### config.mk
export PLATFORM = ihp-sg13g2
export DESIGN_NAME = tc08_read_decoder
export DESIGN_NICKNAME = d
export VERILOG_FILES = /design/src/rtl/tc08_pkg.sv /design/src/rtl/tc08_diff_rx.sv /design/src/rtl/tc08_read_decoder.sv
export SDC_FILE = /design/constraint.sdc
export NUM_CORES = 1
export LEC_CHECK = 0
export BUFFER_PORTS_ARGS = -buffer_cell sg13g2_buf_2
export CAP_MARGIN = 10
export CORE_ASPECT_RATIO = 0.6
export CORE_MARGIN = 18
export CORE_UTILIZATION = 50
export CTS_CLUSTER_DIAMETER = 200
export DETAILED_ROUTE_END_ITERATION = 7
export MAX_ROUTING_LAYER = Metal4
export PLACE_DENSITY = 0.7
export SETUP_SLACK_MARGIN = 0.5
export SLEW_MARGIN = 20
export SYNTH_ARGS = -nofsm -noshare
export SYNTH_HDL_FRONTEND = slang
export SYNTH_SLANG_ARGS = --single-unit
### constraint.sdc
create_clock -name clk -period 4.4 [get_ports clk]
set_input_delay 0.88 -clock clk [delete_from_list [all_inputs] [get_ports clk]]
set_output_delay 0.88 -clock clk [all_outputs]
set_load 0.02 [all_outputs]
### src/rtl/tc08_pkg.sv
// Shared definitions for the TC08 tape read decoder: mark codes, FSM states
// and the default line timeout.
package tc08_pkg;

  localparam int DEFAULT_LINE_TIMEOUT = 8192;

  localparam logic [5:0] MARK_END   = 6'o22;
  localparam logic [5:0] MARK_BLOCK = 6'o26;
  localparam logic [5:0] MARK_GUARD = 6'o32;
  localparam logic [5:0] MARK_LOCK  = 6'o10;
  localparam logic [5:0] MARK_DATA  = 6'o70;
  localparam logic [5:0] MARK_FINAL = 6'o73;

  typedef enum logic [1:0] {
    IDLE   = 2'd0,
    HUNT   = 2'd1,
    LOCKED = 2'd2
  } state_t;

  function automatic logic is_legal(input logic [5:0] code);
    return (code == MARK_END)  || (code == MARK_BLOCK) || (code == MARK_GUARD) ||
           (code == MARK_LOCK) || (code == MARK_DATA)  || (code == MARK_FINAL);
  endfunction

  // Marks after which data lines are assembled into words.
  function automatic logic is_word_mark(input logic [5:0] code);
    return (code == MARK_DATA) || (code == MARK_FINAL);
  endfunction

endpackage

### src/rtl/tc08_diff_rx.sv
// Differential head receiver: synchronizes both halves of a head pair and
// flags the pair active when the synced halves disagree.
module tc08_diff_rx #(
  parameter int SYNC_STAGES = 2
) (
  input  logic clk,
  input  logic rst,
  input  logic pos,
  input  logic neg,
  output logic pos_sync,
  output logic active
);

  logic [SYNC_STAGES-1:0] pos_q;
  logic [SYNC_STAGES-1:0] neg_q;

  // NOTE: state registers use non-blocking assignments so every flop samples
  // the pre-edge value of its neighbour; blocking here would collapse the chain.
  always_ff @(posedge clk or posedge rst) begin
    if (rst) begin
      pos_q <= '0;
      neg_q <= '0;
    end else begin
      pos_q <= (pos_q << 1) | SYNC_STAGES'(pos);
      neg_q <= (neg_q << 1) | SYNC_STAGES'(neg);
    end
  end

  assign pos_sync = pos_q[SYNC_STAGES-1];
  assign active   = pos_q[SYNC_STAGES-1] ^ neg_q[SYNC_STAGES-1];

endmodule

### src/rtl/tc08_read_decoder.sv
// TC08 read decoder: recovers tape lines from the timing track, locks onto
// mark-track codes and assembles 12-bit data words from three data tracks.
module tc08_read_decoder
  import tc08_pkg::*;
#(
  parameter int LINE_TIMEOUT = DEFAULT_LINE_TIMEOUT,
  parameter int SYNC_STAGES  = 2
) (
  input  logic        clk,
  input  logic        rst,
  input  logic        rev,
  input  logic        t_trk_rd_pos,
  input  logic        t_trk_rd_neg,
  input  logic        rdmk_rd_pos,
  input  logic        rdmk_rd_neg,
  input  logic        rdd_00_rd_pos,
  input  logic        rdd_00_rd_neg,
  input  logic        rdd_01_rd_pos,
  input  logic        rdd_01_rd_neg,
  input  logic        rdd_02_rd_pos,
  input  logic        rdd_02_rd_neg,
  output logic        line_stb,
  output logic        mark_valid,
  output logic [5:0]  mark_code,
  output logic        word_valid,
  output logic [11:0] word,
  output logic        in_sync,
  output logic        tape_moving,
  output logic        mark_err,
  output logic        timing_err
);

  localparam int              GAP_W    = $clog2(LINE_TIMEOUT);
  localparam logic [GAP_W-1:0] GAP_LAST = GAP_W'(LINE_TIMEOUT - 1);
  localparam logic [5:0]      NO_MARK  = 6'o00;

  // Head index: 0 timing, 1 mark, 2..4 data tracks d00..d02.
  logic [4:0] head_pos, head_neg, pos_s, act;
  assign head_pos = {rdd_02_rd_pos, rdd_01_rd_pos, rdd_00_rd_pos, rdmk_rd_pos, t_trk_rd_pos};
  assign head_neg = {rdd_02_rd_neg, rdd_01_rd_neg, rdd_00_rd_neg, rdmk_rd_neg, t_trk_rd_neg};

  for (genvar i = 0; i < 5; i++) begin : g_rx
    tc08_diff_rx #(.SYNC_STAGES(SYNC_STAGES)) u_rx (
      .clk      (clk),
      .rst      (rst),
      .pos      (head_pos[i]),
      .neg      (head_neg[i]),
      .pos_sync (pos_s[i]),
      .active   (act[i])
    );
  end

  logic unused_act;
  assign unused_act  = ^act[4:1];
  assign tape_moving = act[0];

  logic       t_pos_d, line_rise, stb_q, mbit_q, rev_d;
  logic [2:0] dbits_q;
  assign line_rise = pos_s[0] & ~t_pos_d & tape_moving;
  assign line_stb  = stb_q;

  // Line bits are captured at the edge so the strobe cycle sees a stable set.
  always_ff @(posedge clk or posedge rst) begin
    if (rst) begin
      t_pos_d <= 1'b0;
      stb_q   <= 1'b0;
      mbit_q  <= 1'b0;
      dbits_q <= '0;
      rev_d   <= 1'b0;
    end else begin
      t_pos_d <= pos_s[0];
      stb_q   <= line_rise;
      rev_d   <= rev;
      if (line_rise) begin
        mbit_q  <= pos_s[1] ^ rev;
        dbits_q <= {pos_s[2], pos_s[3], pos_s[4]} ^ {3{rev}};
      end
    end
  end

  state_t           state, state_n;
  logic [5:0]       window, window_n, last_mark, last_n, win_shift, mark_code_n;
  logic [2:0]       lphase, lphase_n;
  logic [1:0]       wphase, wphase_n;
  logic [8:0]       wsr, wsr_n;
  logic [GAP_W-1:0] gap_cnt, gap_n;
  logic [11:0]      word_n;
  logic             mark_err_n, timing_err_n, mark_valid_n, word_valid_n, decode;

  assign win_shift = {window[4:0], mbit_q};
  assign in_sync   = (state == LOCKED);

  // NOTE: every signal gets a default at the top of the block, so no path
  // through the case leaves one unassigned and no latch is inferred.
  always_comb begin
    state_n      = state;
    window_n     = window;
    lphase_n     = lphase;
    wphase_n     = wphase;
    wsr_n        = wsr;
    gap_n        = gap_cnt;
    last_n       = last_mark;
    mark_err_n   = mark_err;
    timing_err_n = timing_err;
    mark_valid_n = 1'b0;
    mark_code_n  = mark_code;
    word_valid_n = 1'b0;
    word_n       = word;
    decode       = 1'b0;

    if (!tape_moving) begin
      state_n  = IDLE;
      window_n = '0;
      lphase_n = '0;
      gap_n    = '0;
    end else if (rev != rev_d) begin
      state_n  = HUNT;
      window_n = '0;
      lphase_n = '0;
      gap_n    = '0;
    end else begin
      unique case (state)
        IDLE: state_n = HUNT;
        HUNT: begin
          if (stb_q) begin
            window_n = win_shift;
            if (is_legal(win_shift)) begin
              state_n  = LOCKED;
              lphase_n = '0;
              gap_n    = '0;
              decode   = 1'b1;
            end
          end
        end
        LOCKED: begin
          if (stb_q) begin
            window_n = win_shift;
            gap_n    = '0;
            lphase_n = (lphase == 3'd5) ? 3'd0 : lphase + 3'd1;
            if (lphase == 3'd5) begin
              if (is_legal(win_shift)) begin
                decode = 1'b1;
              end else begin
                mark_err_n = 1'b1;
                state_n    = HUNT;
              end
            end
          end else if (gap_cnt == GAP_LAST) begin
            timing_err_n = 1'b1;
            state_n      = HUNT;
            gap_n        = '0;
          end else begin
            gap_n = gap_cnt + 1'b1;
          end
        end
        default: state_n = IDLE;
      endcase

      if (decode) begin
        mark_valid_n = 1'b1;
        mark_code_n  = win_shift;
        last_n       = win_shift;
      end

      // A fresh DATA run or any non-word mark discards the partial word.
      if (decode && ((win_shift == MARK_DATA) ? (last_mark != MARK_DATA)
                                              : !is_word_mark(win_shift))) begin
        wphase_n = '0;
        wsr_n    = '0;
      end else if (stb_q && state == LOCKED && is_word_mark(last_mark)) begin
        if (wphase == 2'd3) begin
          word_valid_n = 1'b1;
          word_n       = {wsr, dbits_q};
          wphase_n     = '0;
          wsr_n        = '0;
        end else begin
          wphase_n = wphase + 2'd1;
          wsr_n    = {wsr[5:0], dbits_q};
        end
      end
    end

    if (state_n != LOCKED) begin
      last_n   = NO_MARK;
      wphase_n = '0;
      wsr_n    = '0;
    end
  end

  always_ff @(posedge clk or posedge rst) begin
    if (rst) begin
      state      <= IDLE;
      window     <= '0;
      lphase     <= '0;
      wphase     <= '0;
      wsr        <= '0;
      gap_cnt    <= '0;
      last_mark  <= NO_MARK;
      mark_err   <= 1'b0;
      timing_err <= 1'b0;
      mark_valid <= 1'b0;
      mark_code  <= '0;
      word_valid <= 1'b0;
      word       <= '0;
    end else begin
      state      <= state_n;
      window     <= window_n;
      lphase     <= lphase_n;
      wphase     <= wphase_n;
      wsr        <= wsr_n;
      gap_cnt    <= gap_n;
      last_mark  <= last_n;
      mark_err   <= mark_err_n;
      timing_err <= timing_err_n;
      mark_valid <= mark_valid_n;
      mark_code  <= mark_code_n;
      word_valid <= word_valid_n;
      word       <= word_n;
    end
  end

endmodule

; Word level (Yosys, flattened, before mapping)
; Cells that the tools add are included.
; Widths: inputs -> output; s select.
[totals]
in_bits = 13
ff_bits = 81
elab_cells = 150
out_inout_bits = 25
[classes]
mux = 59
n_eq_ne = 23
bitwise = 16
n_reduce_logical = 25
add_sub_neg = 3
[ops]
columns = operator, n
row1 = $mux 13, 6
row2 = $mux 9, 6
row3 = $mux 2, 14
row4 = $pmux 13 s2, 1
row5 = $eq 6x6->1 const B, 4
row6 = $mux 6, 4
row7 = $mux 5, 4
row8 = $eq 6x5->1 const B, 3
row9 = $mux 3, 6
row10 = $mux 1, 15
row11 = $add 13x1->13 const B, 1
row12 = $eq 13x13->1 const B, 1
row13 = $or 2x1->2, 6
row14 = $reduce_and 3->1, 4
row15 = $reduce_and 5->1, 2
row16 = $ne 4x2->1 const B, 2
row17 = $ne 4x4->1 const B, 2
row18 = $logic_or 1x1->1, 7
row19 = $eq 6x4->1 const B, 1
row20 = $ne 6x6->1 const B, 1
row21 = $pmux 2 s3, 1
row22 = $pmux 3 s2, 1
row23 = $reduce_and 6->1, 1
row24 = $not 1->1, 5
row25 = other kinds (22), 28

; Depth between registers and ports, before layout
; Gate-level depths: netlist of run 1.
[logic_depth]
depth_word = 17
depth_mapped = 9
mapped_depth_nobuf = 7

; Hierarchy
; From an unflattened synthesis of run 1, not the netlist that was laid out.
[hier_totals]
cells_unflattened = 380
hier_area_um2 = 7328.4
[modules_own_cells]
columns = module, area_per_inst_um2, n_inst, seq_area_each_um2, cells_per_inst
row1 = tc08_read_decoder, 6248.8, 1, 3380.2, 350
row2 = tc08_diff_rx, 215.9, 5, 196.0, 6

; Worst setup path after synthesis of run 1
; No wires, ideal clock.
[synth_timing]
path_type = input to register
start = in rev
end = reg gap_cnt[4]
slack_ps = 2464
required_time_ps = 4280
arrival_time_ps = 1816
n_path_buf = 1
path_stages = 7
setup_time_ps = 120
path_cell_list = xnor2_1 -> nand3_1 -> nor2b_1 -> a21oi_1 -> buf_4 -> a221oi_1 -> nand2b_1
[synth_via]
elab_chain_cells = 3
word_cells_on_any_way = 7
cone_classes = eq/ne (4) / mux (2) / reduce/logical (1)
[synth_rtl]
columns = item, line
row1 = from (decl), tc08_read_decoder.sv:11  ; input logic rev,
row2 = $ne 1x1->1 *, tc08_read_decoder.sv:116  ; end else if (rev != rev_d) begin
row3 = "$ne 4x4->1 (no line), or another cell as far along", -
row4 = $reduce_and 3->1 (no line) or $mux 13 (tied branches), -
row5 = to (signal assigned), tc08_read_decoder.sv:211  ; gap_cnt <= gap_n;
row6 = to (decl), tc08_read_decoder.sv:86  ; logic [GAP_W-1:0] gap_cnt, gap_n;
; Every way passes the cells marked *; elsewhere a longest branch is shown, timed or not.
; A chain may end at the register's enable or synchronous reset.

; Worst setup path in the final report of run 1
[layout_timing]
start = in rev
end = reg word[7]
[layout_via]
elab_chain_cells = 3
[layout_rtl]
columns = item, line
row1 = $ne 1x1->1, tc08_read_decoder.sv:116
row2 = $not 1->1 (no line), -
row3 = $reduce_and 5->1 (no line), -
row4 = to (signal assigned), tc08_read_decoder.sv:218  ; word <= word_n;
row5 = to (decl), tc08_read_decoder.sv:26  ; output logic [11:0] word,
; No other way between the ends.

==> metrics.md, run 1 <==
| Metric | Value |
|---|---|
| Setup slack, reg-to-reg | `approximately 2.3 ns` |
| Grt peak-use layer | `Metal2` |
| Clock sinks | `81` |
| Post-CTS Resized | `0` |
| Die Area | `23260 um2` |
| Leak | `~360 nW` |
| Status | `finished, violations left` |
| Pins Over Slew Limit | `0` |
| DIE HEIGHT | `125.6 um` |
| Post-CTS Hold Fix Bufs | `0` |
| Post-Syn Area | `6682 um2` |
| Metal4 GRT Util | `0%` |
| Hold Path Class | `register to register` |
| # rows | `23` |
| Metal4 Wirelength | `around 86 um` |
| Count of input and output buffers | `33` |
| Avg WL per Cell | `about 24 um` |
| CTS root buffer | `buf_8` |
| I/O pins | `38` |
| Worst setup SP type | `primary input` |
| Vias in the first global route | `2877` |
| Starting Density | `51.65%` |
| Headroom to the max-slew limit | `a little over four fifths` |
| Area grow syn2layout | `17.84%` |
| Final Hold Viols | `0` |
| Antenna-violating nets left | `0` |
| Syn nets | `366` |
| Die X-Extent | `between 150 and 200 um` |
| Clock Latency Late Sink | `slightly below 0.3 ns` |
| Final GP Congestion | `0.6191` |
| RSZ-0062 raised after global routing | `false` |
| Vias | `2685` |
| Cts bufs inserted | `17` |
| HPWL after DPL | `roughly 8000 um` |
| Initial detailed-routing violation count | `roughly 110` |
| WL Metal2 | `between 4000 and 5000 um` |
| Total Routed Length | `10550 um` |
| PwrDens | `roughly 240 nW/um2` |
| Total congestion overflow | `0` |
| Largest net degree at the start of global routing | `17` |
| Inst Count DP | `approximately 400` |
| Critical path required time | `around 4.6 ns` |
| Max-cap check violation count | `0` |
| Post-synthesis compound-gate area fraction | `about 11%` |
| Metal3 Use GR | `about an eighth` |
| Worst Setup EP | `word[7]` |
| Drt drc | `0` |
| First-pass GRT wire length | `17380 um` |
| Post-synthesis xor/xnor area fraction | `roughly 2.4%` |
| Initial antenna violation count | `0` |
| Skew final | `about 0.0034 ns` |
| # Taps | `0` |
| Routed wl Metal3 | `roughly 5500 um` |
| First-pass DRT Iterations | `4` |
| Reg2Reg Depth | `8` |
| Failing checks | `fanout limit` |
| Routing usage on Metal2 | `roughly 14%` |
| Kind of critical path | `primary input to register` |
| Clock transition at path regs | `roughly 0.030 ns` |
| Vias/cell | `a little over 6` |
| Peak VDD IR | `~3000 uV` |
| Fillers | `~670` |
| Diodes inserted | `0` |
| Max-fanout violation count | `1` |
| Final WS setup | `between 2 and 2.5 ns` |
| Number of setup buffers added after CTS | `0` |
| Share of cells above drive strength 1 | `around 13%` |
| Largest family of logic cells by synthesized area | `simple AND/OR/NAND/NOR gates` |
| Crit path max fanout | `8` |
| Area of the core | `around 13000 um2` |
| Synth cell types | `33` |
| Simple-gate share of the synthesized area | `18.14%` |
| CP endpoint kind | `register` |
| FF-to-FF End | `word[7]` |
| Flops & latches, synth | `between 80 and 90` |
| Avg Cell Area, Syn | `about 19 um2` |
| Mapped Cells | `roughly 350` |
| Minimum clock period | `between 2 and 2.5 ns` |
| Final Power | `between 1.5 and 2 mW` |
| Fin nets | `roughly 430` |
| Setup TNS | `0 ns` |
| Actual slew at the worst max-slew pin | `a little under 0.4 ns` |
| Layout Cells excl Fill | `roughly 430` |
| Final worst-path cycle share | `50.77%` |
| Pre-CTS setup slack | `around 1.9 ns` |
| TritonCTS clock tree | `done` |
| Final setup fails | `0` |
| H-tree Lvls | `4` |
| Share of synthesized area spent on multiplexers | `under 10%` |
| Fmax | `roughly 0.45 GHz` |
| R2r startpoint | `window[0]` |
| Total Routing Usage GR | `under 10%` |
| Synthesis warning total | `1` |
| Sequential element share of the synthesized area | `between 50% and 60%` |
| Launch point of the worst path | `rev` |
| CP Data Arrival Time | `between 2 and 2.5 ns` |
| Max clock buf depth | `2` |
==> critical path, stage by stage <==
cell,delay [ns]
buf_2,0.10
xnor2_1,0.27
nand2_1,0.27
nor4_2,0.38
buf_1,0.28
mux2_1,0.21
==> stage by stage <==
step,utilization [%],hold WS [ns],cell area [um2]
after global placement,54.45,0.1845,7044
after floorplan,-,0.1836,6682
after CTS,60.87,0.1924,7875
after detailed placement,54.45,0.1850,7044
after global routing,60.87,0.1995,7875
final,60.87,0.1928,7875
==> metal layers <==
layer   vias to the layer above  part of all wire [%]
Metal3                       27                    52
Metal5                        -                     0
Metal4                        0                  0.82
Metal1                     1436                     -
Metal2                     1222                    47
==> state kept, by name, indices dropped and copies added, names as in the netlist, 3 cells and up <==
signal	cells
last_mark	6
gap_cnt	13
lphase	3
dbits_q	3
wsr	9
mark_code	6
word	12
g_rx.u_rx.pos_q	10
window	5
==> worst min path at each step <==
stage,slack [ns],depth (start not counted),start,to
4_1_cts,0.19,0,g_rx[0].u_rx.neg_q[0],g_rx[0].u_rx.neg_q[1]
2_1_floorplan,0.18,0,g_rx[0].u_rx.neg_q[0],g_rx[0].u_rx.neg_q[1]
6_report,0.19,0,g_rx[1].u_rx.pos_q[0],g_rx[1].u_rx.pos_q[1]
5_1_grt,0.20,0,g_rx[0].u_rx.neg_q[0],g_rx[0].u_rx.neg_q[1]
3_5_place_dp,0.19,0,g_rx[3].u_rx.pos_q[0],g_rx[3].u_rx.pos_q[1]
3_3_place_gp,0.18,0,g_rx[0].u_rx.neg_q[0],g_rx[0].u_rx.neg_q[1]
==> layout by cell type, fill, tap and decap left out, drive strengths merged, types with 11 or more instances in the layout <==
master,netlist,final
o21ai,11,11
nand3,26,26
nand2,36,36
nand2b,13,13
a21oi,39,39
a21o,19,19
dfrbpq,81,81
nor3,12,12
buf,14,79
mux2,17,17
nor2,13,13
inv,22,37
==> logic make-up after synthesis <==
logic type | count (synthesis)
flops | 81
xor+xnor | 11
mux | 17
compound gates | 73
simple gates | 135
buf+inv | 36
==> power by group <==
group	total [mW]	switching, mW	internal [mW]
clock	0.795	0.242	0.553
sequential	1.01	0.00629	1.00
combinational	0.0507	0.0353	0.0154
==> layout make-up <==
cell class | instances | area (um2) | area share (%)
clock buffer | 17 | 749.3 | 9.516
inverter | 22 | 121.6 | 1.544
multi-input combinational | 236 | 2444 | 31.04
sequential | 81 | 3968 | 50.39
timing repair buffer | 62 | 509.8 | 6.475
clock inverter | 15 | 81.65 | 1.037
==> Yosys cell counts <==
cell / n / area, um2
nand2b_2: 1 / 14.52
a21oi_1: 37 / 335.7
xnor2_1: 7 / 101.6
a21o_1: 19 / 241.3
or3_1: 1 / 12.70
nand2_1: 34 / 246.8
mux2_1: 17 / 308.4
nor2_1: 13 / 94.35
nor2b_1: 3 / 27.22
nand2_2: 2 / 21.77
and3_1: 2 / 25.40
and2_1: 8 / 72.58
nor4_1: 4 / 43.55
o21ai_1: 11 / 99.79
nor4_2: 1 / 21.77
nand4_1: 6 / 65.32
and4_1: 1 / 14.52
buf_1: 7 / 50.80
or2_1: 4 / 36.29
nor3_1: 12 / 108.9
nand3b_1: 4 / 50.80
buf_4: 1 / 14.52
a21oi_2: 2 / 29.03
or2_2: 1 / 10.89
a221oi_1: 4 / 58.06
buf_2: 4 / 36.29
xor2_1: 4 / 58.06
inv_1: 21 / 114.3
buf_8: 2 / 47.17
inv_2: 1 / 7.258
nand2b_1: 12 / 108.9
nand3_1: 26 / 235.9
dfrbpq_1: 81 / 3968
Note: power is estimated with default switching activity, not from simulation.
==> run 2, diff against run 1 <==
- ABC_AREA: not set -> 1
- PLACE_DENSITY: 0.7 -> 0.73
- clock period: 4.4 -> 1.8 ns (I/O delays scaled with it)
==> run 2 against run 1 <==
Compared with the run above:
- the flow still finishes with violations (fanout limit)
- sequential share of layout area decreased by 3.8 points
- largest cell class unchanged
- power is 150% higher
- clock power up 150%
- synthesized cell count rose by 9.9%
- combinational power rose to 2.6 times the previous value
- critical endpoint is now last_mark[5]
- via count rose by 8.0%
- sequential power rose by 150%
- register-to-register slack lost 1.9 ns
- non-clock buffer count increased by 50
==> metrics.md, run 2 <==
| Metric | Value |
|---|---|
| Skew final | `0.002680 ns (was 0.003414 ns)` |
| Count of input and output buffers | `33 (unchanged)` |
| Sequential element share of the synthesized area | `60.21% (was 59.38%)` |
| Antenna-violating nets left | `0 (unchanged)` |
| Synthesis warning total | `1 (unchanged)` |
| I/O pins | `38 (unchanged)` |
| R2r startpoint | `window[0] (unchanged)` |
| Sw Ratio | `15.17% (was 15.25%)` |
| Worst hold endpoint | `g_rx[1].u_rx.pos_q[0] (was g_rx[1].u_rx.pos_q[1])` |
| Clock sinks | `81 (unchanged)` |
| Hold Path Origin | `rdmk_rd_pos (was g_rx[1].u_rx.pos_q[0])` |
| Kind of critical path | `register to register (was primary input to register)` |
| Final Power | `4.563 mW (was 1.857 mW)` |
| Pins Over Slew Limit | `0 (unchanged)` |
| Total Routed Length | `10930 um (was 10550 um)` |
| Internal power | `3.871 mW (was 1.574 mW)` |
| Cts bufs inserted | `17 (unchanged)` |
| Initial detailed-routing violation count | `168 (was 106)` |
| Share of cells above drive strength 1 | `26.30% (was 13.39%)` |
| Clock transition at path regs | `0.03 ns (about the same)` |
| Final GP Congestion | `0.5831 (was 0.6191)` |
| Post-CTS Hold Fix Bufs | `0 (unchanged)` |
| First-pass DRT Iterations | `4 (unchanged)` |
| Most frequent CP cell | `nand2_2` |
| Largest cells by area after synthesis | `dfrbpq_1 60%, nand2_1 7.0%, o21ai_1 6.6% (was dfrbpq_1 59%, a21oi_1 5.0%, mux2_1 4.6%)` |
| Crit-path leading delay family | `simple AND/OR/NAND/NOR gates (unchanged)` |
| Vias/cell | `5.568 (was 6.201)` |
| Layout Cells excl Fill | `521 (was 433)` |
| Max-cap check violation count | `0 (unchanged)` |
| Minimum clock period | `about 1.4 ns` |
| Flops & latches, synth | `81 (unchanged)` |
| Critical path required time | `1.95 ns (was 4.57 ns)` |
| CP peak stage delay | `0.21 ns (was 0.38 ns)` |
| Clk pwr share | `42.7% (was 42.8%)` |
| Avg WL per Cell | `20.98 um (was 24.36 um)` |
| DIE HEIGHT | `124.9 um (was 125.6 um)` |
| CTS root buffer | `buf_8 (unchanged)` |
| TritonCTS clock tree | `done (unchanged)` |
| Top-area cell type share of the netlist area | `60.21% (was 59.38%)` |
| Crit path max fanout | `6 (was 8)` |
| # Taps | `0 (unchanged)` |
| Clock Latency Late Sink | `0.29 ns (about the same)` |
| Worst hold stages | `1 (was 0)` |
| PwrDens | `533.4 nW/um2 (was 235.8 nW/um2)` |
| Mapped Cells | `388 (was 353)` |
| Post-Syn Area | `6590 um2 (was 6682 um2)` |
| Actual slew at the worst max-slew pin | `0.2060 ns (was 0.3927 ns)` |
| Leak | `335.9 nW (was 364.7 nW)` |
| Area of the core | `12850 um2 (was 12940 um2)` |
| H-tree Lvls | `4 (unchanged)` |
| Syn nets | `401 (was 366)` |
| Top Registers | `gap_cnt: 13 flops, word: 12 flops, g_rx.u_rx.pos_q: 10 flops (unchanged)` |
| Final setup fails | `0 (unchanged)` |
| Max clock buf depth | `2 (unchanged)` |
| HPWL after DPL | `7330 um (was 7815 um)` |
| Comb pwr share | `2.9% (was 2.7%)` |
| Worst path cell trace | `xnor2_1 > nand4_1 > buf_1 > nand2_2 > nand4_1 > nand2_2 > buf_8 > nand2_2 > o21ai_1 (was buf_2 > xnor2_1 > nand2_1 > nor4_2 > buf_1 > mux2_1)` |
| Diodes inserted | `0 (unchanged)` |
| Max-fanout violation count | `1 (unchanged)` |
| Net switching power | `692.3 uW (was 283.2 uW)` |
| Slowest cell on crit path | `dfrbpq_2 (was nor4_2)` |
| Total Routing Usage GR | `8.856% (was 8.970%)` |
| Avg Cell Area, Syn | `16.98 um2 (was 18.93 um2)` |
| Worst setup SP type | `register (was primary input)` |
| Fmax | `between 0.7 and 0.8 GHz` |
| Part of the power in registers | `54.4% (about the same)` |
| Reg2Reg Depth | `9 (was 8)` |
| Critical path buffers and inverters | `2 (unchanged)` |
| Synth area leader | `dfrbpq_1 (unchanged)` |
| Most frequent cells after synthesis | `81 x dfrbpq_1, 64 x nand2_1, 54 x inv_1, 48 x o21ai_1, 34 x nand3_1 (was 81 x dfrbpq_1, 37 x a21oi_1, 34 x nand2_1, 26 x nand3_1, 21 x inv_1)` |
| Die X-Extent | `184.2 um (was 185.2 um)` |
| Status | `finished, violations left (unchanged)` |
| Total congestion overflow | `0 (unchanged)` |
| RSZ-0062 raised after global routing | `true (was false)` |
| Top reg by flops | `gap_cnt (unchanged)` |
| Failing checks | `fanout limit (unchanged)` |
| Starting Density | `51.27% (was 51.65%)` |
| Primary FF master, synth | `dfrbpq_1 (unchanged)` |
| # rows | `23 (unchanged)` |
| Area grow syn2layout | `29.82% (was 17.84%)` |
| Vias in the first global route | `2868 (was 2877)` |
| Initial antenna violation count | `0 (unchanged)` |
| Peak VDD IR | `9767 uV (was 2963 uV)` |
| Synth cell types | `25 (was 33)` |
| Drt drc | `0 (unchanged)` |
| Hold Path Class | `primary input to register (was register to register)` |
| Largest net degree at the start of global routing | `17 (unchanged)` |
| Final Hold Viols | `0 (unchanged)` |
| Most common cell in the netlist | `dfrbpq_1 (unchanged)` |
| CP endpoint kind | `register (unchanged)` |
| Inst Count DP | `446 (was 401)` |
| Commonest non-fill, non-tap cell in the layout | `dfrbpq_1 (unchanged)` |
| Final core utilization | `66.56% (was 60.87%)` |
| Die Area | `23010 um2 (was 23260 um2)` |
| Max reg flops | `13 (unchanged)` |
| Vias | `2901 (was 2685)` |
| FF-to-FF End | `last_mark[5] (was word[7])` |
| Fin nets | `521 (was 433)` |
| Final worst-path cycle share | `between 70% and 80%` |
| First-pass GRT wire length | `16620 um (was 17380 um)` |
| CP Data Arrival Time | `1.54 ns (was 2.41 ns)` |
| Setup TNS | `0 ns (unchanged)` |
| Setup slack, reg-to-reg | `0.41 ns (was 2.33 ns)` |
| Headroom to the max-slew limit | `91.78% (was 84.34%)` |
| Commonest non-fill, non-tap cells in the layout | `71 x dfrbpq_1, 62 x inv_1, 54 x buf_1 (was 81 x dfrbpq_1, 37 x a21oi_1, 36 x inv_1)` |
## run 2: cell count changes after synthesis, moves of 6 or more
| cell | delta |
|---|---|
| nand2_1 | +30 |
| inv_1 | +33 |
| nor2_2 | +8 |
| a21o_1 | -16 |
| nand2b_1 | -9 |
| a21oi_1 | -28 |
| nor2_1 | +9 |
| mux2_1 | -17 |
| and2_1 | -7 |
| o21ai_1 | +37 |
| nand4_1 | +6 |
| nand3_1 | +8 |
## run 2: worst max path at each step
stage	startpoint	to	slack, ns	depth (start not counted)
floorplan	rev	wsr[0]	0.50	11
CTS	last_mark[2]	word[11]	0.45	11
global placement	rev	wsr[5]	0.21	12
detailed placement	rev	wsr[5]	0.20	12
global route	mbit_q	last_mark[5]	0.31	9
finish	window[0]	last_mark[5]	0.41	9
## run 2: metal layers
| layer | up-vias | track usage [%] | routed length, um |
|---|---|---|---|
| Metal5 | - | - | 0 |
| Metal4 | 0 | 0 | 199 |
| Metal3 | 37 | 11.77 | 5234 |
| Metal2 | 1296 | 13.93 | 5498 |
| Metal1 | 1568 | - | - |
## run 2: cells by family after synthesis
kind of cell / after synthesis / share of synthesized area, %
AO/OA/AOI/OAI: 60 / 8.425
AND/OR/NAND/NOR: 164 / 21.28
flip-flops: 81 / 60.21
XOR/XNOR: 13 / 2.863
buffers and inverters: 70 / 7.214
## run 2: final cells by class
cell class	instances	area, um2
clock buffer	17	749.3
clock inverter	15	81.65
fill	594	4298
inverter	59	346.6
multi-input combinational	237	2237
sequential	81	3986
timing repair buffer	112	1154
## run 2: worst register-to-register path: stages, from the launching register on
cell	delay, ns
dfrbpq_2	0.21
xnor2_1	0.10
nand4_1	0.17
buf_1	0.11
nand2_2	0.06
nand4_1	0.12
nand2_2	0.12
buf_8	0.10
nand2_2	0.11
o21ai_1	0.15
## run 2: what timing repair did
item / in CTS / in global routing
setup buffers: 19 / 24
setup endpoints to repair: 50 / 52
pin swaps: 10 / 17
gates resized for setup: 29 / 48
## run 2: power groups by stage
| stage | Combinational [mW] | Clock [mW] | Sequential, mW |
|---|---|---|---|
| floorplan | 0.0683 | 0 | 2.50 |
| global placement | 0.112 | 0 | 2.50 |
| detailed placement | 0.114 | 0 | 2.50 |
| CTS | 0.123 | 1.98 | 2.48 |
| global route | 0.148 | 2.05 | 2.48 |
| finish | 0.134 | 1.95 | 2.48 |
## run 2: per-stage QoR
step | setup WS (ns) | hold slack (ns) | instance area (um2)
after floorplan | 0.5024 | 0.1836 | 6592
after global placement | 0.2114 | 0.1840 | 7022
after detailed placement | 0.1986 | 0.1842 | 7022
after CTS | 0.4453 | 0.1295 | 8132
after global routing | 0.3078 | 0.1217 | 8555
final | 0.4069 | 0.1536 | 8555
==> run 3, diff against run 2 <==
- ABC_AREA: 1 -> 0
- PLACE_DENSITY: 0.73 -> 0.72
- clock period: 1.8 -> 1.2 ns (I/O delays scaled with it)
==> run 3 against run 2 <==
Compared with the run above:
- the flow finishes with violations (fanout limit, setup timing)
- design area rose by 18%
- first-iteration DRC count rose by 39%
- worst setup slack got worse by 0.67 ns
- clock-buffer cell count did not move
- flip-flop and latch count did not move
- combinational power rose to 2.8 times the previous value
- worst hold slack got worse by 0.12 ns
- fmax fell by 5.0%
- register-to-register slack got worse by 0.67 ns
- critical path type unchanged
==> metrics.md, run 3 (synthesized netlist as in run 1, its figures left out) <==
| Metric | Value |
|---|---|
| Drt drc | `0 (unchanged)` |
| Fillers | `469 (was 594)` |
| Worst setup SP type | `register (unchanged)` |
| Area grow syn2layout | `50.48% (was 29.82%)` |
| Max reg flops | `13 (unchanged)` |
| Area of the core | `12940 um2 (was 12850 um2)` |
| Diodes inserted | `0 (unchanged)` |
| Final Hold Viols | `0 (unchanged)` |
| Max clock buf depth | `2 (unchanged)` |
| Routed wl Metal3 | `6305 um (was 5234 um)` |
| Pins Over Slew Limit | `0 (unchanged)` |
| Antenna-violating nets left | `0 (unchanged)` |
| Failing checks | `fanout limit, setup timing (was fanout limit)` |
| PwrDens | `700.4 nW/um2 (was 533.4 nW/um2)` |
| Total Routed Length | `14470 um (was 10930 um)` |
| Pre-CTS setup slack | `-0.3229 ns (was 0.1986 ns)` |
| Total congestion overflow | `0 (unchanged)` |
| Metal4 Wirelength | `368 um (was 199 um)` |
| TritonCTS clock tree | `done (unchanged)` |
| First-pass DRT Iterations | `4 (unchanged)` |
| Share of cells above drive strength 1 | `36.40% (was 26.30%)` |
| Vias/cell | `5.882 (was 5.568)` |
| Vias in the first global route | `3431 (was 2868)` |
| Status | `finished, violations left (unchanged)` |
| I/O pins | `38 (unchanged)` |
| Minimum clock period | `1.467 ns (was 1.393 ns)` |
| Total Routing Usage GR | `11.74% (was 8.856%)` |
| Commonest non-fill, non-tap cells in the layout | `118 x buf_1, 52 x dfrbpq_1, 43 x buf_2 (was 71 x dfrbpq_1, 62 x inv_1, 54 x buf_1)` |
| Skew final | `0.007054 ns (was 0.002680 ns)` |
| Actual slew at the worst max-slew pin | `0.2495 ns (was 0.2060 ns)` |
| Kind of critical path | `register to register (unchanged)` |
| # Taps | `0 (unchanged)` |
| Vias | `3394 (was 2901)` |
| Max-fanout violation count | `1 (unchanged)` |
| Initial antenna violation count | `0 (unchanged)` |
| Clock sinks | `81 (unchanged)` |
| Top reg by flops | `gap_cnt (unchanged)` |
| Final GP Congestion | `0.6064 (was 0.5831)` |
| CTS root buffer | `buf_8 (unchanged)` |
| Starting Density | `51.65% (was 51.27%)` |
| Cts bufs inserted | `17 (unchanged)` |
| Die X-Extent | `185.2 um (was 184.2 um)` |
| Critical path required time | `1.37 ns (was 1.95 ns)` |
| CP Data Arrival Time | `1.63 ns (was 1.54 ns)` |
| Initial detailed-routing violation count | `233 (was 168)` |
| Die Area | `23260 um2 (was 23010 um2)` |
| Post-CTS Hold Fix Bufs | `0 (unchanged)` |
| Avg WL per Cell | `25.08 um (was 20.98 um)` |
| # rows | `23 (unchanged)` |
| Top Registers | `gap_cnt: 13 flops, word: 12 flops, g_rx.u_rx.pos_q: 10 flops (unchanged)` |
| Largest net degree at the start of global routing | `17 (unchanged)` |
| HPWL after DPL | `9082 um (was 7330 um)` |
| Max-cap check violation count | `0 (unchanged)` |
| H-tree Lvls | `4 (unchanged)` |
| Clock Latency Late Sink | `0.30 ns (was 0.29 ns)` |
| Final worst-path cycle share | `122.3% (was 77.39%)` |
| Setup TNS | `-11.19 ns (was 0 ns)` |
| WL Metal2 | `7797 um (was 5498 um)` |
| Fmax | `0.6817 GHz (was 0.7178 GHz)` |
| Leak | `285.5 nW (was 335.9 nW)` |
| DIE HEIGHT | `125.6 um (was 124.9 um)` |
| RSZ-0062 raised after global routing | `true (unchanged)` |
| Final setup fails | `57 (was 0)` |
| Final WS setup | `-0.2670 ns (was 0.4069 ns)` |
| Headroom to the max-slew limit | `90.05% (was 91.78%)` |
| First-pass GRT wire length | `22400 um (was 16620 um)` |
| Crit path max fanout | `8 (was 6)` |
| Fin nets | `577 (was 521)` |
| Clock transition at path regs | `0.03 ns (about the same)` |
| Commonest non-fill, non-tap cell in the layout | `buf_1 (was dfrbpq_1)` |
| Peak VDD IR | `28050 uV (was 9767 uV)` |
| Hold Path Class | `primary input to register (unchanged)` |
| CP endpoint kind | `register (unchanged)` |
| Count of input and output buffers | `33 (unchanged)` |
[run 3: worst paths after layout]
path	start	endpoint	slack (ns)	cells past startpoint
min in group asynchronous	rst	rev_d	0.17	2
max in group asynchronous	rst	mark_code[3]	0.69	4
setup / recovery	window[1]	wsr[7]	-0.27	10
setup reg to reg	window[1]	wsr[7]	-0.27	10
hold reg to reg	g_rx[2].u_rx.pos_q[0]	g_rx[2].u_rx.pos_q[1]	0.19	0
hold / removal	rdd_00_rd_pos	g_rx[2].u_rx.pos_q[0]	0.03	1
[run 3: report_power, final]
part / switching (mW) / total [mW] / internal, mW
logic: 0.199 / 0.372 / 0.173
clock network: 0.925 / 2.96 / 2.03
registers: 0.0227 / 3.71 / 3.69
total: 1.15 / 7.04 / 5.90
[run 3: worst max-delay path: stages, from the launching register on]
cell and delay, ns:
dfrbpq_1 0.20, nand2b_1 0.14, nor4_2 0.15, a221oi_1 0.06, buf_2 0.11, buf_4 0.09, buf_2 0.08, a21o_1 0.14
a21o_2 0.18, buf_8 0.10, a21oi_2 0.08
[run 3: timing repair]
item,in CTS,in global routing
setup buffers,39,21
hold endpoints to repair,0,0
gates resized for setup,79,53
setup endpoints to repair,91,92
pin swaps,40,25
[run 3: cell type report]
type	instances	area (um2)	area share, %
inverter	22	141.5	1.407
clock buffer	17	749.3	7.452
clock inverter	15	81.65	0.8120
timing repair buffer	206	2293	22.81
sequential	81	4021	39.99
multi-input combinational	236	2769	27.54
[run 3: stage by stage]
stage / util [%] / std cells / cell area (um2) / hold WS [ns] / power (mW)
CTS: 74.54 / 556 / 9644 / 0.01821 / 6.996
finish: 77.73 / 577 / 10060 / 0.03153 / 7.043
global placement: 61.66 / 485 / 7976 / 0.1838 / 3.985
global route: 77.73 / 577 / 10060 / 0.002369 / 7.235
detailed placement: 61.66 / 485 / 7976 / 0.1850 / 3.992
floorplan: - / 353 / 6951 / 0.1836 / 3.890
[run 3: per-layer routing]
layer / part of all wire (%) / GRT usage, %
Metal2: 54 / 20.72
Metal3: 44 / 13.83
Metal4: 2.5 / 0.05832
Metal5: 0 / -
